File: config.mk
export PLATFORM = ihp-sg13g2
export DESIGN_NAME = object_line_scheduler
export DESIGN_NICKNAME = d
export VERILOG_FILES = /design/src/rtl/object_line_scheduler.sv
export SDC_FILE = /design/constraint.sdc
export NUM_CORES = 1
export LEC_CHECK = 0
export ABC_CLOCK_PERIOD_IN_PS = 4500
export BUFFER_PORTS_ARGS = -buffer_cell sg13g2_buf_2
export CAP_MARGIN = 5
export CORE_MARGIN = 20
export CORE_UTILIZATION = 59
export DETAILED_ROUTE_END_ITERATION = 6
export PLACE_DENSITY = 0.88
export SKIP_CTS_REPAIR_TIMING = 1
export SLEW_MARGIN = 25
export SYNTH_ARGS = -nofsm -noshare
export SYNTH_HDL_FRONTEND = slang
export SYNTH_SLANG_ARGS = --single-unit
File: constraint.sdc
create_clock -name clk -period 4.5 [get_ports clk]
set_input_delay 0.225 -clock clk [delete_from_list [all_inputs] [get_ports clk]]
set_output_delay 0.225 -clock clk [all_outputs]
set_load 0.01 [all_outputs]
File: src/rtl/object_line_scheduler.sv
// Per-scanline object scheduler: scans every object entry during hblank, collects up to SLOTS
// hits for the target line in a shadow list, and publishes that list to the renderers on line_swap.
module object_line_scheduler #(
  parameter int OBJ_LIMIT = 8,
  parameter int SLOTS     = 4,
  parameter int SPRITE_H  = 32,
  parameter int IDX_W     = 3
) (
  input  logic                     clk,
  input  logic                     rst,
  input  logic                     line_start,
  input  logic [9:0]               next_line,
  input  logic                     line_swap,
  input  logic [OBJ_LIMIT-1:0]     obj_active,
  input  logic [OBJ_LIMIT*10-1:0]  obj_y,
  output logic [SLOTS-1:0]         slot_valid,
  output logic [SLOTS*IDX_W-1:0]   slot_idx,
  output logic [SLOTS*5-1:0]       slot_row,
  output logic                     scan_busy,
  output logic                     scan_done,
  output logic                     overflow,
  output logic                     swap_miss
);

  // state | meaning
  // IDLE  | waiting for line_start
  // SCAN  | evaluating object idx_q, one per cycle
  // DONE  | scan finished, shadow list ready to publish
  localparam logic [1:0] S_IDLE = 2'd0;
  localparam logic [1:0] S_SCAN = 2'd1;
  localparam logic [1:0] S_DONE = 2'd2;

  localparam int CNT_W = $clog2(SLOTS + 1);
  localparam logic [CNT_W-1:0] SLOTS_C  = CNT_W'(SLOTS);
  localparam logic [IDX_W-1:0] IDX_LAST = IDX_W'(OBJ_LIMIT - 1);

  logic [1:0]               state_q, state_d;
  logic [9:0]               tgt_q, tgt_d;
  logic [IDX_W-1:0]         idx_q, idx_d;
  logic [CNT_W-1:0]         cnt_q, cnt_d;
  logic [SLOTS*IDX_W-1:0]   sh_idx_q, sh_idx_d;
  logic [SLOTS*5-1:0]       sh_row_q, sh_row_d;
  logic                     ready_q, ready_d;
  logic [SLOTS-1:0]         pub_valid_q, pub_valid_d;
  logic [SLOTS*IDX_W-1:0]   pub_idx_q, pub_idx_d;
  logic [SLOTS*5-1:0]       pub_row_q, pub_row_d;
  logic                     ovf_q, ovf_d;
  logic                     miss_q, miss_d;

  logic [9:0]  cur_y;
  logic [10:0] diff;
  logic        hit;

  // 11-bit compare keeps y + SPRITE_H from wrapping near the bottom of the 10-bit range
  always_comb begin
    cur_y = obj_y[int'(idx_q)*10 +: 10];
    diff  = {1'b0, tgt_q} - {1'b0, cur_y};
    hit   = obj_active[idx_q]
            && ({1'b0, tgt_q} >= {1'b0, cur_y})
            && ({1'b0, tgt_q} < ({1'b0, cur_y} + 11'(SPRITE_H)));
  end

  always_comb begin
    state_d     = state_q;
    tgt_d       = tgt_q;
    idx_d       = idx_q;
    cnt_d       = cnt_q;
    sh_idx_d    = sh_idx_q;
    sh_row_d    = sh_row_q;
    ready_d     = ready_q;
    pub_valid_d = pub_valid_q;
    pub_idx_d   = pub_idx_q;
    pub_row_d   = pub_row_q;
    ovf_d       = ovf_q;
    miss_d      = miss_q;

    if (line_swap) begin
      if (ready_q) begin
        for (int s = 0; s < SLOTS; s++) pub_valid_d[s] = (CNT_W'(s) < cnt_q);
        pub_idx_d = sh_idx_q;
        pub_row_d = sh_row_q;
        ready_d   = 1'b0;
      end else begin
        pub_valid_d = '0;
        pub_idx_d   = '0;
        pub_row_d   = '0;
        miss_d      = 1'b1;
      end
    end

    case (state_q)
      S_SCAN: begin
        if (hit) begin
          if (cnt_q < SLOTS_C) begin
            sh_idx_d[int'(cnt_q)*IDX_W +: IDX_W] = idx_q;
            sh_row_d[int'(cnt_q)*5 +: 5]         = diff[4:0];
            cnt_d = cnt_q + CNT_W'(1);
          end else begin
            ovf_d = 1'b1;
          end
        end
        if (idx_q == IDX_LAST) begin
          state_d = S_DONE;
          ready_d = 1'b1;
        end else begin
          idx_d = idx_q + IDX_W'(1);
        end
      end
      S_DONE:  state_d = S_IDLE;
      default: state_d = S_IDLE;
    endcase

    // a new scan always wins, aborting whatever was in progress
    if (line_start) begin
      state_d  = S_SCAN;
      tgt_d    = next_line;
      idx_d    = '0;
      cnt_d    = '0;
      sh_idx_d = '0;
      sh_row_d = '0;
      ready_d  = 1'b0;
    end
  end

  always_ff @(posedge clk) begin
    if (rst) begin
      state_q     <= S_IDLE;
      tgt_q       <= '0;
      idx_q       <= '0;
      cnt_q       <= '0;
      sh_idx_q    <= '0;
      sh_row_q    <= '0;
      ready_q     <= 1'b0;
      pub_valid_q <= '0;
      pub_idx_q   <= '0;
      pub_row_q   <= '0;
      ovf_q       <= 1'b0;
      miss_q      <= 1'b0;
    end else begin
      state_q     <= state_d;
      tgt_q       <= tgt_d;
      idx_q       <= idx_d;
      cnt_q       <= cnt_d;
      sh_idx_q    <= sh_idx_d;
      sh_row_q    <= sh_row_d;
      ready_q     <= ready_d;
      pub_valid_q <= pub_valid_d;
      pub_idx_q   <= pub_idx_d;
      pub_row_q   <= pub_row_d;
      ovf_q       <= ovf_d;
      miss_q      <= miss_d;
    end
  end

  assign slot_valid = pub_valid_q;
  assign slot_idx   = pub_idx_q;
  assign slot_row   = pub_row_q;
  assign scan_busy  = (state_q == S_SCAN);
  assign scan_done  = (state_q == S_DONE);
  assign overflow   = ovf_q;
  assign swap_miss  = miss_q;

endmodule

==> metrics.yaml, run 1 <==
status: "finished, violations left"
power_leakage_nw: 301
skew_ns: 0.0104
cts_buffers: 17
die_area_sq_mm: 0.0279
avgRoutedWirePerCell_microns: 26.3
crit_type: "flip-flop to flip-flop"
slowest_delay_ns: 0.53
hold_viol_final: 0
vias: 4553
start_util: 0.623
finish.utilization: 0.759
cts.sinks: 89
netlist_area_sq_mm: 0.00954
ys_top_cells_by_area: "dfrbpq_1 (46%), mux2_1 (10%), mux4_1 (7.6%)"
seq_area_frac_synth: 0.457
worst-slew-pin-transition_ns: 0.652
placed_cells: 753
syn_inst: 526
r2r-start: "idx_q[0]"
metal3_length_microns: 9030
period_needed_ns: 3.00
holdWs_ns: 0.0612
synth-compound-area-share: 0.0812
slew_headroom: 0.740
dr.pass1.iters: 4
clock_latency_ns: 0.34
worstPathArrival_ns: 3.21
yosys.area.top_type: "dfrbpq_1"
io_buffers: 141
final_nets: 874
crit_path_end_kind: "flip-flop"
crit_fanout: 8
h-tree-depth: 4
finalCritPeriodShare: 0.668
place_area_sq_mm: 0.0112
die_h_microns: 167
layout.cells.non_filler: 777
yosys_warnings: 1
overflow: 0
synth_common_cells: "dfrbpq_1 (89), a21oi_1 (57), mux2_1 (55)"
yosys.area.top_type_share: 0.457
rsz0062_at_grt: "false"
yosysUniqueCellTypes: 34
wl_metal4_microns: 830
core_area_sq_mm: 0.0153
crit_start: "idx_q[0]"
slowest_stage: "nand4_1"
synthFlopType: "dfrbpq_1"
drv_fanout: 1
dpl.hpwl_microns: 16800
die_w_microns: 167
tap_cells: 0
grtUsageTotal: 0.0968
grt_max_degree: 17
tritoncts: "done"
total_power_mw: 1.70
setup_ws_ns: 1.50
antenna_found_initial: 0
first_global_vias: 4643
ios: 142
clock.fmax_mhz: 333
crit_path_cell_trace: "buf_1 -> buf_1 -> buf_1 -> mux4_1 -> and4_1 -> a22oi_1 -> o21ai_1 -> mux2_1 -> nand4_1 -> mux2_1"
maxCapViolations: 0
yosysMostFrequentCell: "dfrbpq_1"
cts.reportedPaths.clkPinSlew_ns: 0.04
critPathRequiredTime_ns: 4.71
cts_buffer_depth: 2
route.detailed.drc: 0
row_count: 32
synth_seq_cells: 89
ant_nets: 0
power-per-cell-area_mw_per_mm2: 146
wl_metal2_microns: 10500
viasPerCell: 5.86
synth_comb_area_leader: "simple AND/OR/NAND/NOR gates"
drt_wl_total_microns: 20400
report.final.setup_viol: 0
post_route_cells_drive_above_1_share: 0.210
synth-simple-area-share: 0.199
finalSetupTns_ns: 0
place_ws_ns: 1.52
critPathLaunchType: "flip-flop"
synthMuxAreaShare: 0.180
slew_viol_final: 0
diodes: 0
drt_iter0_markers: 253
crit_top_cell: "buf_1"
violations: "fanout limit"
gp_congestion: 0.658
hold_class: "input port to flip-flop"
cts-root-buf: "buf_4"
stdcell_area_sq_mm: 0.0116
synth_xor_area_frac: 0.0122
multi_input_area_sq_mm: 0.00451
regArea_sq_mm: 0.00436
ir_worst_vdd_v: 0.00350
avgSynthCellArea_sq_um: 18.1
grt_pass1_wl_microns: 31300
synthToLayoutAreaGrowth_pct: 21.9
hp-start: "next_line[7]"
nFillCells: 674
where the power goes:
group | total [mW] | switching, mW | internal [mW]
clock | 0.468 | 0.195 | 0.273
combinational | 0.147 | 0.0752 | 0.0721
sequential | 1.08 | 0.00466 | 1.08
total | 1.70 | 0.275 | 1.42
worst paths after layout:
kind | to | slack [ns] | cells past startpoint
setup / recovery | sh_idx_q[5] | 1.50 | 10
hold / removal | tgt_q[7] | 0.06 | 3
setup reg to reg | sh_idx_q[5] | 1.50 | 10
hold reg to reg | swap_miss | 0.30 | 2
sequential cells by signal, summed over array words and instances, names as in the netlist, 3 cells and up:
| name | count |
|---|---|
| cnt_q | 3 |
| slot_valid | 4 |
| idx_q | 3 |
| tgt_q | 10 |
| slot_idx | 12 |
| slot_row | 20 |
| sh_idx_q | 12 |
| sh_row_q | 20 |
placed cells by master (no fill, tap or decap), types with 3 or more instances in the layout:
master,instances
a21oi_1,57
a221oi_1,4
a22oi_1,6
and2_1,39
and4_1,3
buf_1,45
buf_2,141
buf_8,16
dfrbpq_1,89
inv_1,20
mux2_1,55
mux4_1,19
nand2_1,27
nand2b_1,51
nand3_1,40
nand4_1,9
nor2_1,20
nor2b_1,7
nor3_1,5
o21ai_1,12
or2_1,4
tiehi,89
xnor2_1,7
layer usage:
metal	vias up	GRT usage	share of wire
Metal5	-	0	0
Metal4	0	0.00112	0.041
Metal3	154	0.156	0.44
Metal2	2063	0.240	0.52
Metal1	2336	-	-
logic make-up (layout without fill, tap and decap cells):
| logic type | Yosys count | count (layout) |
|---|---|---|
| AO/OA/AOI/OAI | 81 | 81 |
| XOR/XNOR | 8 | 8 |
| buffers and inverters | 61 | 224 |
| flip-flops | 89 | 89 |
| multiplexers | 74 | 74 |
| other | 1 | 89 |
| AND/OR/NAND/NOR | 212 | 212 |
critical path, delay by kind of cell, from the launching register on:
kind / cells / cell delay (ns)
mux: 3 / 0.67
simple gates: 2 / 0.74
buf+inv: 3 / 0.92
flops: 1 / 0.28
compound gates: 2 / 0.26
final cells by class:
cell class | count | share of cell area
Tie cell | 89 | 0.0555
Multi-Input combinational cell | 375 | 0.388
Sequential cell | 89 | 0.375
Timing Repair Buffer | 186 | 0.138
Inverter | 14 | 0.00671
Clock inverter | 7 | 0.00328
Clock buffer | 17 | 0.0337
(Power assumes the default switching activity.)
==> inputs of run 2 (changes only) <==
Settings changed: ABC_CLOCK_PERIOD_IN_PS 4500 to 2870, CORE_UTILIZATION 59 to 55, PLACE_DENSITY 0.88 to 0.82.
Clock period 4.5 ns to 2.87 ns, I/O delays scaled along.
==> metrics.yaml, run 2 (synthesized netlist as in run 1, its figures left out) <==
ios: 142  # unchanged
diodes: 0  # unchanged
cts.sinks: 89  # unchanged
die_area_sq_mm: 0.0295  # +5.5%
io_buffers: 141  # unchanged
swShare: 0.163  # +0.000406
use_metal3: 0.149  # -0.00638
skew_ns: 0.00742  # -0.00300 ns
die_w_microns: 172  # +2.7%
row_count: 34  # +6.3%
gp_congestion: 0.663  # +0.70%
drt_iter0_markers: 183  # -28%
ant_nets: 0  # unchanged
post_route_cells_drive_above_1_share: 0.210  # about the same
cts.reportedPaths.clkPinSlew_ns: 0.04  # about the same
clock_latency_ns: 0.34  # about the same
grt_max_degree: 17  # unchanged
top_usage_layer: "Metal2"
power_leakage_nw: 387  # +29%
hold_class: "input port to flip-flop"
die_h_microns: 172  # +2.7%
seqPwrFrac: 0.635  # -0.002
multi_input_area_sq_mm: 0.00451  # unchanged
hold_viol_final: 1  # +1
power_frac_comb: 0.089  # +0.002
cts-root-buf: "buf_4"
tap_cells: 0  # unchanged
start_util: 0.565  # -0.0580
p_clk_frac: 0.276  # about the same
gr-usage-metal4: 0.00188  # +0.000758
maxCapViolations: 0  # unchanged
worstPathArrival_ns: 2.93  # -0.28 ns
slew_headroom: 0.822  # +0.0820
avgRoutedWirePerCell_microns: 25.9  # -1.5%
layout_common_cells: "buf_2 (142), dfrbpq_1 (89), tiehi (89)"
setup_ws_ns: 0.156  # -1.34 ns
cts_buffers: 17  # unchanged
dr.pass1.iters: 4  # unchanged
finalCritPeriodShare: 0.946  # +0.278
clock.fmax_mhz: 368  # +11%
core_area_sq_mm: 0.0169  # +10%
p_int_mw: 2.23  # +57%
holdWs_ns: -0.00256  # -0.0638 ns
first_global_vias: 4713  # +1.5%
tritoncts: "done"
cts_buffer_depth: 2  # unchanged
worst-slew-pin-transition_ns: 0.446  # -0.206 ns
drv_fanout: 1  # unchanged
period_needed_ns: 2.71  # -0.290 ns
crit_fanout: 8  # unchanged
p_sw_mw: 0.434  # +58%
synthToLayoutAreaGrowth_pct: 24.0
h-tree-depth: 4  # unchanged
slew_viol_final: 0  # unchanged
crit_type: "flip-flop to flip-flop"
dpl.hpwl_microns: 16800  # about the same
antenna_found_initial: 0  # unchanged
nFillCells: 783  # +16%
critPathLaunchType: "flip-flop"
metal2_usage: 0.240  # -0.000492
overflow: 0  # unchanged
place_ws_ns: 0.0852  # -1.44 ns
report.final.setup_viol: 0  # unchanged
grtUsageTotal: 0.0951  # -0.00171
viasPerCell: 5.74  # -2.0%
power-per-cell-area_mw_per_mm2: 226  # +55%
grt_pass1_wl_microns: 31500  # +0.78%
vias: 4543  # -0.22%
final_nets: 888  # +1.6%
crit_path_end_kind: "flip-flop"
rsz0062_at_grt: "false"
critPathRequiredTime_ns: 3.08  # -1.63 ns
layout_commonest_cell: "buf_2"
finalSetupTns_ns: 0  # unchanged
violations: "hold timing, fanout limit"
regArea_sq_mm: 0.00436  # unchanged
route.detailed.drc: 0  # unchanged
status: "finished, violations left"
ir_worst_vdd_v: 0.00446  # +28%
drt_wl_total_microns: 20400  # +0.25%
-- run 2: changes by cell type in the layout (fill, tap and decap cells not counted), sizes merged --
cell / previous run / this run
buf: 203 / 208
dlygate4sd3: 0 / 9
-- run 2: area by class of cell --
cell class / instances / share of cell area
repair buffers: 200 / 0.153
multi-input cells: 375 / 0.381
inverters: 14 / 0.00660
clock buffers: 17 / 0.0331
clock inverters: 7 / 0.00322
tie cells: 89 / 0.0546
flip-flops and latches: 89 / 0.369
-- run 2: path summary, 6_finish.rpt --
path,to,slack [ns],start,cells past startpoint
worst min register to register,slot_idx[5],0.30,slot_idx[5],2
worst max register to register,sh_row_q[18],0.16,idx_q[0],10
worst max-delay path,sh_row_q[18],0.16,idx_q[0],10
worst min-delay path,tgt_q[3],-0.003,next_line[3],3
-- run 2: per-stage QoR --
stage	cell area (sq um)	util	power, mW	instances
final	11800	0.700	2.67	791
after global routing	11800	0.700	2.75	791
after CTS	11700	0.689	2.67	780
after detailed placement	11200	0.664	1.94	756
after global placement	11200	0.664	1.93	756
after floorplan	10200	-	1.87	614
-- run 2: critical path, stage by stage (launching register included) --
cell and delay [ns]:
dfrbpq_1 0.30, buf_2 0.24, buf_1 0.22, mux4_1 0.23, mux2_1 0.20, and4_1 0.21, a21o_1 0.10, a22oi_1 0.11
a221oi_1 0.30, nand4_1 0.46, mux2_1 0.22
-- run 2: power groups by stage --
| stage | sequential, mW | clock [mW] | combinational (mW) |
|---|---|---|---|
| 3_3_place_gp | 1.71 | 0 | 0.215 |
| 5_1_grt | 1.69 | 0.796 | 0.257 |
| 3_5_place_dp | 1.71 | 0 | 0.224 |
| 6_report | 1.69 | 0.737 | 0.237 |
| 4_1_cts | 1.69 | 0.749 | 0.225 |
| 2_1_floorplan | 1.71 | 0 | 0.156 |
-- run 2: per-layer routing --
metal	routed length [microns]	vias up
Metal5	36	-
Metal4	854	2
Metal3	8950	132
Metal2	10600	2050
Metal1	-	2359
==> inputs of run 3 (changes only) <==
Settings changed: HOLD_SLACK_MARGIN set to 0.05, PLACE_DENSITY 0.82 to unset, PLACE_DENSITY_LB_ADDON set to 0.25.
==> metrics.yaml, run 3 (synthesized netlist as in run 1, its figures left out) <==
tap_cells: 0  # unchanged
wl_metal2_microns: 10300  # -3.3%
cts.reportedPaths.clkPinSlew_ns: 0.04  # about the same
route.detailed.drc: 0  # unchanged
slew_headroom: 0.872  # +0.0504
maxCapViolations: 0  # unchanged
dpl.hpwl_microns: 16200  # -4.0%
slew_viol_final: 0  # unchanged
finalSetupTns_ns: 0  # unchanged
ant_nets: 0  # unchanged
metal3_length_microns: 8910  # -0.38%
drt_wl_total_microns: 19600  # -4.0%
cts-root-buf: "buf_4"
die_w_microns: 172  # unchanged
die_area_sq_mm: 0.0295  # unchanged
dr.pass1.iters: 4  # unchanged
worstPathArrival_ns: 2.78  # -0.15 ns
crit_fanout: 8  # unchanged
power-per-cell-area_mw_per_mm2: 225  # -0.44%
cts_buffers: 17  # unchanged
viasPerCell: 5.59  # -2.7%
vias: 4420  # -2.7%
layout_common_cells: "buf_2 (143), dfrbpq_1 (89), tiehi (89)"
critPathRequiredTime_ns: 3.09  # about the same
finalCritPeriodShare: 0.895  # -0.0509
grt_max_degree: 17  # unchanged
violations: "fanout limit"
grt_pass1_wl_microns: 30300  # -3.9%
drt_iter0_markers: 226  # +23%
wl_metal4_microns: 449  # -47%
overflow: 0  # unchanged
diodes: 0  # unchanged
total_power_mw: 2.66  # -0.21%
core_area_sq_mm: 0.0169  # unchanged
gp_congestion: 0.686  # +3.6%
rsz0062_at_grt: "false"
layout_commonest_cell: "buf_2"
avgRoutedWirePerCell_microns: 24.8  # -4.0%
cts_buffer_depth: 2  # unchanged
report.final.setup_viol: 0  # unchanged
row_count: 34  # unchanged
cts.sinks: 89  # unchanged
drv_fanout: 1  # unchanged
tritoncts: "done"
grtUsageTotal: 0.0904  # -0.00474
final_nets: 888  # unchanged
finish.utilization: 0.701  # +0.00161
worst-slew-pin-transition_ns: 0.320  # -0.126 ns
first_global_vias: 4704  # -0.19%
antenna_found_initial: 0  # unchanged
power_leakage_nw: 382  # -1.2%
holdWs_ns: 0.0737  # +0.0762 ns
h-tree-depth: 4  # unchanged
critPathLaunchType: "flip-flop"
status: "finished, violations left"
ios: 142  # unchanged
post_route_cells_drive_above_1_share: 0.212  # +0.00253
io_buffers: 141  # unchanged
clock_latency_ns: 0.34  # about the same
hold_viol_final: 0  # -1
synthToLayoutAreaGrowth_pct: 24.3
placed_cells: 753  # -0.40%
clock.fmax_mhz: 389  # +5.7%
hold_class: "input port to flip-flop"
crit_type: "flip-flop to flip-flop"
highest_layer: "Metal4"
layout.cells.non_filler: 791  # unchanged
period_needed_ns: 2.57  # -0.146 ns
ir_worst_vdd_v: 0.00451  # +1.1%
start_util: 0.565  # unchanged
crit_path_end_kind: "flip-flop"
skew_ns: 0.00548  # -0.00194 ns
die_h_microns: 172  # unchanged
[run 3: changes by cell type in the layout (fill, tap and decap cells not counted), sizes merged]
cell         previous run  this run
buf                   208       206
dlygate4sd3             9        11
[run 3: layer usage]
layer | vias to the layer above | global-route usage
Metal1 | 2368 | -
Metal5 | - | 0
Metal2 | 1962 | 0.219
Metal3 | 90 | 0.150
Metal4 | 0 | 0.000313
[run 3: power by group]
group	switching, mW	internal (mW)	total, mW
Sequential	0.00764	1.69	1.70
Clock	0.307	0.427	0.734
Combinational	0.113	0.121	0.234
[run 3: worst max-delay path, cell delays in order, from the launching register on]
cell and delay [ns]:
dfrbpq_1 0.30, buf_1 0.22, buf_1 0.23, mux4_1 0.14, mux2_1 0.11, buf_1 0.15, a21o_1 0.15, nand4_1 0.12
nand4_1 0.09, a22oi_1 0.11, a221oi_1 0.27, nand3_1 0.35, mux2_1 0.20
[run 3: final cells by class]
class	count	area (sq um)
fillers	803	5050
multi-input cells	375	4510
flip-flops and latches	89	4360
repair buffers	200	1830
tie cells	89	646
clock buffers	17	392
inverters	14	78.0
clock inverters	7	38.1
[run 3: path summary, 6_finish.rpt]
path	cells after the start	startpoint	end	slack, ns
worst min-delay path	3	line_swap	slot_row[16]	0.07
worst min register to register	2	slot_idx[0]	slot_idx[0]	0.30
worst max register to register	12	idx_q[1]	sh_row_q[1]	0.30
worst max-delay path	12	idx_q[1]	sh_row_q[1]	0.30
[run 3: through the flow]
step	cell area [sq um]	setup WS [ns]
4_1_cts	11600	0.163
6_report	11900	0.302
5_1_grt	11900	0.131
3_5_place_dp	11200	0.170
3_3_place_gp	11200	0.297
2_1_floorplan	10200	0.981
